===== src/rtl/spi_fifo_tx_pkg.sv =====
// spi_fifo_tx_pkg: shared FSM states, active-low FIFO flag levels and SPI mode constants
// Build option: SPI_TX_LSB_FIRST_EN selects LSB-first shifting (default MSB first).
package spi_fifo_tx_pkg;
  typedef enum logic [2:0] {
    IDLE   = 3'd0,
    POP_HI = 3'd1,
    POP_LO = 3'd2,
    WAIT_D = 3'd3,
    LOAD   = 3'd4,
    SHIFT  = 3'd5,
    HOLD   = 3'd6
  } state_e;
  localparam logic FLAG_TRUE  = 1'b0;
  localparam logic FLAG_FALSE = ~FLAG_TRUE;
  localparam logic SPI_CPOL   = 1'b0;
`ifdef SPI_TX_LSB_FIRST_EN
  localparam bit LSB_FIRST = 1'b1;
`else
  localparam bit LSB_FIRST = 1'b0;
`endif
endpackage


===== src/rtl/spi_clk_div.sv =====
// spi_clk_div: HALF_DIV cycle divider giving a 1-cycle phase_tick and a half-period phase bit
// Ports: clk, rst (async active-low), clr (hold cleared), phase_tick (last cycle of a half), phase (0 low half, 1 high half)
module spi_clk_div #(
  parameter int HALF_DIV = 4
) (
  input  logic clk,
  input  logic rst,
  input  logic clr,
  output logic phase_tick,
  output logic phase
);
  localparam int HW = $clog2(HALF_DIV);
  logic [HW-1:0] div_q, div_d;
  logic phase_q, phase_d;
  assign phase_tick = !clr && div_q == HW'(HALF_DIV - 1);
  assign phase = phase_q;
  always_comb begin
    div_d   = (clr || phase_tick) ? '0 : div_q + 1'b1;
    phase_d = clr ? 1'b0 : phase_q ^ phase_tick;
  end
  always_ff @(posedge clk or negedge rst) begin
    if (!rst) begin
      div_q   <= '0;
      phase_q <= 1'b0;
    end else begin
      div_q   <= div_d;
      phase_q <= phase_d;
    end
  end
endmodule


===== src/rtl/spi_fifo_tx.sv =====
// spi_fifo_tx: drains a FIFO with edge-triggered pops and serializes bytes as an SPI mode-0 master
// Ports: clk, rst (async active-low), enable, fifo_empty (active-low, 0 = empty), fifo_odat,
//        fifo_oen (pop on 1->0), spi_sclk, spi_mosi, spi_cs_n, busy, byte_cnt (wrapping byte count)
// Build option: SPI_TX_LSB_FIRST_EN shifts LSB first; timing is unchanged.
module spi_fifo_tx
  import spi_fifo_tx_pkg::*;
#(
  parameter int DW       = 8,
  parameter int HALF_DIV = 4,
  parameter int CW       = 8
) (
  input  logic          clk,
  input  logic          rst,
  input  logic          enable,
  input  logic          fifo_empty,
  input  logic [DW-1:0] fifo_odat,
  output logic          fifo_oen,
  output logic          spi_sclk,
  output logic          spi_mosi,
  output logic          spi_cs_n,
  output logic          busy,
  output logic [CW-1:0] byte_cnt
);
  localparam int BW = $clog2(DW);
  localparam int HW = $clog2(HALF_DIV);
  state_e state_q, state_d;
  logic [DW-1:0] sh_q, sh_d;
  logic [BW-1:0] bit_q, bit_d;
  logic [HW-1:0] hold_q, hold_d;
  logic [CW-1:0] cnt_q, cnt_d;
  logic oen_q, oen_d, mosi_q, mosi_d, cs_n_q, cs_n_d, busy_q, busy_d;
  logic tick, phase, go, bit_end, byte_end;
  spi_clk_div #(.HALF_DIV(HALF_DIV)) u_div (
    .clk        (clk),
    .rst        (rst),
    .clr        (state_q != SHIFT),
    .phase_tick (tick),
    .phase      (phase)
  );
  // a new byte may start only while the FIFO reports data
  assign go       = enable && fifo_empty == FLAG_FALSE;
  assign bit_end  = state_q == SHIFT && tick && phase;
  assign byte_end = bit_end && bit_q == BW'(DW - 1);
  always_comb begin
    state_d = state_q;
    case (state_q)
      IDLE:    state_d = go ? POP_HI : IDLE;
      POP_HI:  state_d = POP_LO;
      POP_LO:  state_d = WAIT_D;
      WAIT_D:  state_d = LOAD;
      LOAD:    state_d = SHIFT;
      SHIFT:   state_d = byte_end ? (go ? POP_HI : HOLD) : SHIFT;
      HOLD:    state_d = hold_q == HW'(HALF_DIV - 1) ? IDLE : HOLD;
      default: state_d = IDLE;
    endcase
    sh_d   = state_q == LOAD ? fifo_odat : bit_end ? (LSB_FIRST ? sh_q >> 1 : sh_q << 1) : sh_q;
    // mosi moves only as a low half begins: at load, and after each non-final high half
    mosi_d = (state_q == LOAD || (bit_end && !byte_end)) ? (LSB_FIRST ? sh_d[0] : sh_d[DW-1]) : mosi_q;
    bit_d  = state_q == LOAD ? '0 : bit_end ? bit_q + 1'b1 : bit_q;
    hold_d = state_q == HOLD ? hold_q + 1'b1 : '0;
    cnt_d  = cnt_q + CW'(byte_end);
    oen_d  = state_d == POP_HI;
    cs_n_d = state_d == IDLE;
    busy_d = state_d != IDLE;
  end
  always_ff @(posedge clk or negedge rst) begin
    if (!rst) begin
      state_q <= IDLE;
      sh_q    <= '0;
      bit_q   <= '0;
      hold_q  <= '0;
      cnt_q   <= '0;
      oen_q   <= 1'b0;
      mosi_q  <= 1'b0;
      cs_n_q  <= 1'b1;
      busy_q  <= 1'b0;
    end else begin
      state_q <= state_d;
      sh_q    <= sh_d;
      bit_q   <= bit_d;
      hold_q  <= hold_d;
      cnt_q   <= cnt_d;
      oen_q   <= oen_d;
      mosi_q  <= mosi_d;
      cs_n_q  <= cs_n_d;
      busy_q  <= busy_d;
    end
  end
  assign fifo_oen = oen_q;
  assign spi_sclk = phase ^ SPI_CPOL;
  assign spi_mosi = mosi_q;
  assign spi_cs_n = cs_n_q;
  assign busy     = busy_q;
  assign byte_cnt = cnt_q;
endmodule


===== config.mk =====
export PLATFORM = asap7
export DESIGN_NAME = spi_fifo_tx
export DESIGN_NICKNAME = d
export VERILOG_FILES = /design/src/rtl/spi_fifo_tx_pkg.sv /design/src/rtl/spi_clk_div.sv /design/src/rtl/spi_fifo_tx.sv
export SDC_FILE = /design/constraint.sdc
export NUM_CORES = 1
export LEC_CHECK = 0
export BUFFER_PORTS_ARGS = -buffer_cell BUFx4_ASAP7_75t_R
export CAP_MARGIN = 10
export CORE_MARGIN = 1.2
export CORE_UTILIZATION = 40
export CORNER = WC
export CTS_CLUSTER_SIZE = 28
export DETAILED_ROUTE_END_ITERATION = 16
export GPL_TIMING_DRIVEN = 0
export PLACE_DENSITY = 0.68
export REMOVE_ABC_BUFFERS = 1
export SETUP_SLACK_MARGIN = 20.0
export SYNTH_ARGS = -nofsm -noshare
export SYNTH_HDL_FRONTEND = slang
export SYNTH_SLANG_ARGS = --single-unit

===== constraint.sdc =====
# times in ps, capacitances in fF
create_clock -name clk -period 520 [get_ports clk]
set_input_delay 0 -clock clk [delete_from_list [all_inputs] [get_ports clk]]
set_output_delay 0 -clock clk [all_outputs]
set_load 5 [all_outputs]

### Word level (Yosys, flattened, before mapping)

Cells that the tools add are included.
Widths: inputs -> output; s select.

| word-level totals | value |
|---|---|
| input port bits | 12 |
| register bits after elaboration | 31 |

| operators by class | value |
|---|---|
| mux-type cells | 12 |
| bitwise operators | 1 |
| reductions and logical operators | 14 |
| eq/ne operators | 11 |
| add/sub/neg operators | 4 |

Operators by type and width:

| kind | number |
|---|---|
| $pmux 3 s7 | 1 |
| $mux 8 | 2 |
| $mux 3 | 5 |
| $eq 3x3->1 const B | 4 |
| $add 8x1->8 | 1 |
| $eq 3x1->1 const B | 2 |
| $eq 3x2->1 const B | 2 |
| $logic_and 1x1->1 | 6 |
| $logic_not 3->1 | 2 |
| $add 2x1->2 const B | 2 |
| $eq 2x2->1 const B | 2 |
| $mux 2 | 2 |
| $add 3x1->3 const B | 1 |
| $ne 3x3->1 const B | 1 |
| $reduce_bool 3->1 | 1 |
| $logic_not 1->1 | 2 |
| $logic_or 1x1->1 | 2 |
| $mux 1 | 2 |
| $reduce_bool 2->1 | 1 |
| $xor 1x1->1 | 1 |

### Longest topological paths before layout

Gate-level depths: netlist (run 1).

| depth | value |
|---|---|
| depth in word-level cells | 9 |
| gate-level depth with buffers | 6 |
| gate-level depth less buffers | 4 |

### Hierarchy

From an unflattened synthesis (run 1), not the netlist that was laid out.

| unflattened totals | value |
|---|---|
| cells, all modules | 151 |
| area, all modules | 22.570 µm² |

By module, submodules not included:

| module | sequential area each (µm²) | cells each | times used | area each (µm²) |
|---|---|---|---|---|
| spi_fifo_tx | 10.235 | 137 | 1 | 20.514 |
| spi_clk_div | 1.137 | 14 | 1 | 2.056 |

### Least setup slack after synthesis (run 1)

OpenSTA, ideal clock, no wires.

| path | value |
|---|---|
| path kind | reg-to-reg |
| start | register bit_q[0] |
| end | register cnt_q[6] (netlist: byte_cnt[6]) |
| path buffers | 0 |
| data required time | 480.2 ps |
| period minus slack after synthesis | 421.3 ps |
| library setup time | 39.8 ps |
| slack | 98.7 ps |
| cell stages (with the launch flop) | 5 |
| arrival | 381.5 ps |
| cells stage by stage | DFFASRHQNx1 OR3x1 OR5x2 OR5x1 XNOR2x1 |

| on the way | value |
|---|---|
| word-level cells in the longest chain between the ends | 3 |

RTL lines:

| what | RTL line | RTL |
|---|---|---|
| start: declaration | spi_fifo_tx.sv:28 | `logic [BW-1:0] bit_q, bit_d;` |
| start signal: assignment | spi_fifo_tx.sv:80 | `bit_q <= bit_d;` |
| $eq 3x3->1 | spi_fifo_tx.sv:43 | `assign byte_end = bit_end && bit_q == BW'(DW - 1);` |
| $logic_and 1x1->1 | spi_fifo_tx.sv:43 |  |
| $add 8x1->8 | spi_fifo_tx.sv:61 | `cnt_d = cnt_q + CW'(byte_end);` |
| named net cnt_d[6] | spi_fifo_tx.sv:30 | `logic [CW-1:0] cnt_q, cnt_d;` |
| end signal: assignment | spi_fifo_tx.sv:82 | `cnt_q <= cnt_d;` |
| end: declaration | spi_fifo_tx.sv:30 |  |

The timed path passes the listed nets, and every way through them passes these cells.
A chain may end at the register's enable or synchronous reset.

### Worst setup path in the final report (run 1)

| path | value |
|---|---|
| start | register state_q[1] |
| end | register cnt_q[6] (netlist: byte_cnt[6]) |

| on the way | value |
|---|---|
| word-level cells in the longest chain between the ends | 7 |
| elaborated cells between the ends (all ways) | 8 |

RTL lines:

| what | RTL line | RTL |
|---|---|---|
| start: declaration | spi_fifo_tx.sv:26 | `state_e state_q, state_d;` |
| start signal: assignment | spi_fifo_tx.sv:78 | `state_q <= state_d;` |
| $ne 3x3->1 | spi_fifo_tx.sv:36 | `.clr (state_q != SHIFT),` |
| $logic_not 1->1 | spi_clk_div.sv:15 | `assign phase_tick = !clr && div_q == HW'(HALF_DIV - 1);` |
| $logic_and 1x1->1 | spi_clk_div.sv:15 |  |
| $logic_and 1x1->1 * (2 in a row) | spi_fifo_tx.sv:42 | `assign bit_end = state_q == SHIFT && tick && phase;` |
| $logic_and 1x1->1 * | spi_fifo_tx.sv:43 |  |
| $add 8x1->8 * | spi_fifo_tx.sv:61 |  |
| named net cnt_d[6] | spi_fifo_tx.sv:30 |  |

The timed path passes the listed nets; every way through them passes the cells marked *.

==> results of run 1 <==
[flip-flops by register name, indices dropped and copies added (netlist names), 2 cells and up]
name / cells
hold_q: 2
bit_q: 3
u_div.div_q: 2
state_q: 3
byte_cnt: 8
sh_q: 7
[logic make-up after synthesis]
kind of cell,share of synthesized area [%]
AOI/OAI and AO/OA,13.7
and+or+nand+nor,19.4
DFF,52.8
other,0.203
xor gates and xnor gates,6.83
buffers and inverters,7.10
[per-layer routing]
metal / wire (um) / part of all wire [%] / global-route usage (%)
M7: 0 / 0 / 0
M6: 0 / 0 / 0
M5: 23 / 5.8 / 2.96
M4: 27 / 6.8 / 1.34
M3: 203 / 51 / 10.4
M2: 141 / 36 / 11.3
[synth_stat cells]
cell	n	area share, %
AND4x1	3	1.4
OR4x2	1	0.54
TIEHIx1	1	0.20
OR3x1	10	4.1
AO221x1	7	4.7
NOR3x1	2	1.5
BUFx2	6	2.0
AO32x1	2	1.1
OAI21x1	4	2.2
INVx1	25	5.1
DFFASRHQNx1	30	53
AOI221x1	1	0.95
XOR2x2	2	1.5
NOR2x1	8	3.2
OR2x2	1	0.41
AOI21x1	3	1.6
OR5x1	1	0.54
NAND2x1	1	0.41
AND2x2	4	1.6
XNOR2x2	5	3.7
OR4x1	2	0.95
OR5x2	1	0.61
AND3x1	10	4.1
XNOR2x1	2	1.6
OA211x2	2	1.1
OA21x2	1	0.47
AO21x1	4	1.6
[metrics by stage]
| stage | hold slack, ps | cell area (sq um) |
|---|---|---|
| after floorplan | -42.8 | 22.4 |
| after global placement | 28.6 | 26.3 |
| after detailed placement | 29.4 | 26.3 |
| after CTS | 8.09 | 28.7 |
| after global routing | 5.63 | 28.7 |
| final | 10.7 | 28.7 |
[power by group through the flow]
stage | clock [mW] | combinational (mW) | sequential [mW]
3_5_place_dp | 0 | 0.00521 | 0.0357
2_1_floorplan | 0 | 0.00208 | 0.0357
5_1_grt | 0.0402 | 0.00769 | 0.0346
3_3_place_gp | 0 | 0.00514 | 0.0357
4_1_cts | 0.0381 | 0.00720 | 0.0346
6_report | 0.0375 | 0.00726 | 0.0346
[final cells by class]
| type | count | share of cell area, % |
|---|---|---|
| Timing Repair Buffer | 45 | 13.9 |
| Clock buffer | 8 | 2.85 |
| Multi-Input combinational cell | 77 | 30.0 |
| Sequential cell | 30 | 39.6 |
| Tap cell | 52 | 5.28 |
| Tie cell | 30 | 4.57 |
| Inverter | 25 | 3.81 |
[critical path, stage by stage, from the launching register on]
cell and delay [ps]:
DFFASRHQNx1 152, INVx1 52, OR5x2 110, OR5x1 88, XNOR2x1 21
[final timing paths]
| path | from | cells after the start | end |
|---|---|---|---|
| max | state_q[1] | 4 | byte_cnt[6] |
| min | fifo_empty | 4 | fifo_oen |
| max reg2reg | state_q[1] | 4 | byte_cnt[6] |
| min reg2reg | spi_mosi | 1 | spi_mosi |
| max in group asynchronous | rst | 3 | spi_cs_n |
| min in group asynchronous | rst | 3 | state_q[0] |
==> results.yml, run 1 <==
outcome:
  status: "complete, no violations"
detailed_routing:
  wl_per_cell_um: 1.48
  vias_per_cell: 5.70
  routed_wl_um: 395
  drt-initial-drc-count: 46
  post-route-drc-count: 0
  via_count: 1522
  postRouteAntennaNets: 0
  dr.pass1.iters: 4
clock_network:
  cts_made_buffers: 5
  cts.sinks: 30
  cts_buffer_depth: 2
  clk_latency_ps: 73
  root_buffer: "BUFx2"
  postCtsHoldBufs: 21
  h-tree-depth: 2
  cts_setup_buffers: 0
  post_cts_resized: 0
  clk_pin_slew_worst_paths_ps: 41
  cts_tree: "done"
timing:
  min_period_over_period_pct: 86.5
  hold_viol: 0
  setup_tns_ps: 0
  setup_viol: 0
  slew_viol_final: 0
  fmax_mhz: 2220
  slew_headroom_pct: 36.8
  rsz0062_at_grt: "false"
  post-route-min-period_ps: 450
  setup_ws_ps: 70.2
  worst_slew_pin_slew_ps: 202
  finClkSkew_ps: 7.59
setup_path:
  cp.required_ps: 568
  cp_max_fo: 13
  cp.arrival_ps: 498
  cp-end-kind: "flop"
  r2r_setup_slack_ps: 70
  path_class: "reg2reg"
  cp-start-kind: "flop"
final_layout:
  seq_area_sq_um: 11.4
  num-fill-cells: 257
  diodes: 0
  drive_above_1_share_pct: 32.6
  multi_input_area_sq_um: 8.60
  final_core_util_pct: 56.1
  areaGrowthSynthToFinish_pct: 33.2
  stdcell_count: 267
  finalNetCount: 226
  final_cell_mix: "DFFASRHQNx1, TIEHIx1, BUFx2"
power:
  switchingPower_uw: 20.8
  ir_drop_mv: 0.849
  p_int_uw: 58.2
  report.power.total_uw: 79.4
  pwr-share-seq_pct: 43.6
  pwr-share-comb_pct: 9.1
  leakagePower_nw: 324
  power_per_cell_area_mw_per_mm2: 2770
  swShare_pct: 26.3
  p_clk_share_pct: 47.2
yosys:
  ys_seq_elements: 30
  ys_seq_area_share_pct: 52.8
  ys_warn_count: 1
  synth_area_sq_um: 21.5
  syn_area_per_cell_sq_um: 0.155
  syn_inst: 139
  ys_types: 27
die:
  start_util_pct: 42.1
  fp.dieArea_sq_um: 94.8
  row_count: 26
  die_height_um: 9.74
  ios: 25
  fp.dieW_um: 9.74
  coreArea_sq_um: 51.2
place:
  io_buffers: 24
  place_congestion: 0.535
  dp_cells: 238
  place_ws_ps: 71.5
  dpl.hpwl_um: 282
grt:
  overflow: 0
  grt_max_degree: 31
  grt_pass1_wl_um: 668
  grt_pass1_vias: 1524
  track_usage_pct: 5.33
worst_hold_path:
  hp-class: "in2reg"
job:
  cap_violations: 0
No activity file was read; power rests on OpenSTA's default activity.
==> run 2: changes to the inputs <==
CELL_PAD_IN_SITES_DETAIL_PLACEMENT = 2   (was unset)
CELL_PAD_IN_SITES_GLOBAL_PLACEMENT = 2   (was unset)
CORE_UTILIZATION = 39   (was 40)
PLACE_DENSITY = 0.88   (was 0.68)
RECOVER_POWER = 50   (was unset)
==> run 2 against run 1 <==
Against the previous run: clock power increased by 2%; non-clock buffer count up 1; die area rose by 1.9%; via count increased by 5.8%; register-to-register slack got worse by 11 ps; highest routed layer unchanged.
==> results.yml, run 2 (same netlist as run 1, synthesis figures left out) <==
grt:
  grt_pass1_vias: 1655
  overflow: 0
  track_usage_pct: 7.39
  grt_pass1_wl_um: 877
  grt_max_degree: 31
setup_path:
  cp-end-kind: "flop"
  path_class: "reg2reg"
  path_delay_family: "simple AND/OR/NAND/NOR gates"
  path_cells: "INVx1, OR5x2, OR5x1, XNOR2x1"
  crit_slowest_cell: "DFFASRHQNx1"
  max_stage_delay_ps: 155
  crit_buf_inv: 1
  cp.arrival_ps: 510
  cp.required_ps: 569
  cp-start-kind: "flop"
  cp_max_fo: 13
timing:
  slew_viol_final: 0
  setup_tns_ps: 0
  post-route-min-period_ps: 461
  worst_slew_pin_slew_ps: 206
  setup_viol: 0
  hold_viol: 0
  fmax_mhz: 2170
  setup_ws_ps: 58.9
  rsz0062_at_grt: "false"
  min_period_over_period_pct: 88.7
  slew_headroom_pct: 35.7
  holdWs_ps: 6.00
  finClkSkew_ps: 8.04
die:
  start_util_pct: 41.8
  fp.dieArea_sq_um: 96.7
  ios: 25
  die_height_um: 9.83
  fp.dieW_um: 9.83
  coreArea_sq_um: 51.6
  row_count: 26
clock_network:
  clk_pin_slew_worst_paths_ps: 45
  cts.sinks: 30
  post_cts_resized: 0
  h-tree-depth: 2
  cts_tree: "done"
  root_buffer: "BUFx2"
  cts_made_buffers: 5
  clk_latency_ps: 77
  cts_buffer_depth: 2
detailed_routing:
  vias_per_cell: 6.01
  dr.pass1.iters: 3
  drt-initial-drc-count: 34
  post-route-drc-count: 0
  routed_wl_um: 545
  wl_per_cell_um: 2.03
  postRouteAntennaNets: 0
  via_count: 1611
place:
  dp_cells: 238
  place_ws_ps: 69.2
  place_congestion: 0.544
  io_buffers: 24
  dpl.hpwl_um: 338
power:
  ir_drop_mv: 0.855
  power_per_cell_area_mw_per_mm2: 2800
  leakagePower_nw: 325
  report.power.total_uw: 80.4
final_layout:
  finalNetCount: 227
  drive_above_1_share_pct: 32.9
  largest_reg_flops: 8
  num-fill-cells: 362
  final_cell_mix: "DFFASRHQNx1, TIEHIx1, BUFx2"
  diodes: 0
  seq_area_sq_um: 11.4
  multi_input_area_sq_um: 8.60
  stdcell_count: 268
  areaGrowthSynthToFinish_pct: 33.5
job:
  cap_violations: 0
worst_hold_path:
  hp-class: "in2async"
outcome:
  status: "complete, no violations"
[run 2: metrics by stage]
stage | cell area (sq um) | util (%)
5_1_grt | 28.8 | 55.8
4_1_cts | 28.7 | 55.7
3_5_place_dp | 26.3 | 51.1
3_3_place_gp | 26.3 | 51.1
2_1_floorplan | 22.4 | -
6_report | 28.8 | 55.8
[run 2: power by group]
| part | internal [mW] | switching, mW |
|---|---|---|
| clock | 0.0204 | 0.0178 |
| combinational | 0.00352 | 0.00381 |
| sequential | 0.0343 | 0.000215 |
| total | 0.0583 | 0.0219 |
[run 2: what timing repair did]
action | 4_1_cts | 5_1_grt
hold endpoints to repair | 42 | 1
hold buffers | 21 | 1
setup buffers | 0 | 0
[run 2: final timing paths]
kind	startpoint	end	slack, ps	cells after the start
min reg2reg	spi_mosi	spi_mosi	88	1
min in group clk	fifo_odat[7]	spi_mosi	12	5
max	state_q[1]	byte_cnt[6]	59	4
max reg2reg	state_q[1]	byte_cnt[6]	59	4
max in group asynchronous	rst	spi_cs_n	410	3
min	rst	byte_cnt[6]	6	3
[run 2: final cells by class]
type | instances | share of cell area (%)
timing repair buffer | 46 | 14.1
tap | 52 | 5.27
inverter | 25 | 3.80
clock buffer | 8 | 2.84
sequential | 30 | 39.5
tie | 30 | 4.56
multi-input combinational | 77 | 29.9
[run 2: routing by layer]
layer	up-vias	track usage (%)	routed length, um
M7	-	0	0
M6	0	0	0
M5	0	2.49	19
M4	19	3.18	43
M3	99	15.8	292
M2	904	14.5	189
M1	589	-	-
[run 2: tightest hold or removal path: cells and delay by family]
family | cells | cell delay [ps]
buffers and inverters | 3 | 144
==> run 3: changes to the inputs <==
CORE_UTILIZATION = 40   (was 39)
PLACE_DENSITY = 0.89   (was 0.88)
clock period = 570 ps   (was 520 ps; I/O delays follow)
==> run 3 against run 2 <==
Against the previous run: clock power shrank 7.6%; highest routed layer unchanged; critical path type unchanged; via count grew 4.8%; flip-flop and latch count unchanged; first-iteration DRC count grew 15%; die area fell by 1.9%; largest power group unchanged.
==> results.yml, run 3 (same netlist as run 1, synthesis figures left out) <==
grt:
  grt_pass1_vias: 1637
  overflow: 0
  grt_max_degree: 31
  grt_pass1_wl_um: 897
  track_usage_pct: 7.43
clock_network:
  root_buffer: "BUFx2"
  cts_tree: "done"
  cts_buffer_depth: 2
  clk_latency_ps: 78
  post_cts_resized: 0
  cts.sinks: 30
  clk_pin_slew_worst_paths_ps: 48
  cts_setup_buffers: 0
  cts_made_buffers: 5
  h-tree-depth: 2
setup_path:
  worst-r2r-cell-count: 4
  cp.required_ps: 620
  cp-end-kind: "flop"
  cp.arrival_ps: 506
  crit_start: "state_q[1]"
  r2r_start: "state_q[1]"
  endpoint: "byte_cnt[6]"
  cp_max_fo: 13
  rr_endpoint: "byte_cnt[6]"
  path_class: "reg2reg"
  cp-start-kind: "flop"
  r2r_setup_slack_ps: 114
timing:
  finClkSkew_ps: 9.22
  rsz0062_at_grt: "false"
  slew_headroom_pct: 34.4
  hold_viol: 0
  setup_viol: 0
  holdWs_ps: 6.41
  fmax_mhz: 2190
  setup_tns_ps: 0
  min_period_over_period_pct: 79.9
  post-route-min-period_ps: 456
  setup_ws_ps: 114
  worst_slew_pin_slew_ps: 210
  slew_viol_final: 0
detailed_routing:
  routed_wl_um: 550
  postRouteAntennaNets: 0
  via_count: 1689
  post-route-drc-count: 0
  drt-initial-drc-count: 39
  vias_per_cell: 6.30
  wl_per_cell_um: 2.05
  dr.pass1.iters: 2
worst_hold_path:
  hp-class: "in2async"
die:
  fp.dieW_um: 9.74
  fp.dieArea_sq_um: 94.8
  start_util_pct: 42.1
  row_count: 26
  coreArea_sq_um: 51.2
  ios: 25
  die_height_um: 9.74
final_layout:
  finalNetCount: 227
  drive_above_1_share_pct: 32.9
  areaGrowthSynthToFinish_pct: 33.5
  num-fill-cells: 361
  final_cell_mix: "DFFASRHQNx1, TIEHIx1, BUFx2"
  diodes: 0
  largest_reg_flops: 8
  stdcell_area_sq_um: 28.8
place:
  dpl.hpwl_um: 327
  place_congestion: 0.540
  io_buffers: 24
  place_ws_ps: 125
  placed_cell_area_sq_um: 26.3
power:
  power_per_cell_area_mw_per_mm2: 2570
  report.power.total_uw: 73.9
  leakagePower_nw: 325
  ir_drop_mv: 0.596
job:
  cap_violations: 0
outcome:
  status: "complete, no violations"
run 3: worst min-delay path by stage:
stage / endpoint / slack (ps) / depth (start not counted)
finish: byte_cnt[3] / 6 / 3
global route: byte_cnt[3] / 10 / 3
CTS: fifo_oen / 4 / 4
detailed placement: byte_cnt[4] / 30 / 1
global placement: byte_cnt[4] / 29 / 1
floorplan: spi_cs_n / -43 / 0
run 3: area by class of cell:
class	instances	area, sq um	share of cell area (%)
Clock buffer	8	0.816	2.84
Tie cell	30	1.31	4.56
Sequential cell	30	11.4	39.5
Inverter	25	1.09	3.80
Multi-Input combinational cell	77	8.60	29.9
Timing Repair Buffer	46	4.05	14.1
Tap cell	52	1.52	5.27
run 3: what timing repair did:
item | CTS | global route
endpoints found under the hold margin | 42 | 1
hold buffers | 21 | 1
setup endpoints to repair | 0 | 0
run 3: metal layers:
metal / track usage (%) / vias to the layer above / wire length [um]
M1: - / 589 / -
M2: 15.1 / 966 / 198
M3: 15.7 / 107 / 286
M4: 2.18 / 27 / 42
M5: 2.96 / 0 / 23
M6: 0 / 0 / 0
M7: 0 / - / 0
run 3: critical path, cell delays in order, from the launching register on:
cell and delay (ps):
DFFASRHQNx1 153, INVx1 56, OR5x2 112, OR5x1 87
XNOR2x1 21
run 3: through the flow:
step / utilization (%) / instances
after floorplan: - / 162
after CTS: 56.1 / 267
after global placement: 51.5 / 238
after global routing: 56.2 / 268
after detailed placement: 51.5 / 238
final: 56.2 / 268
run 3: power breakdown:
part	switching, mW	internal (mW)
Sequential	0.000196	0.0313
Clock	0.0167	0.0186
Combinational	0.00353	0.00321
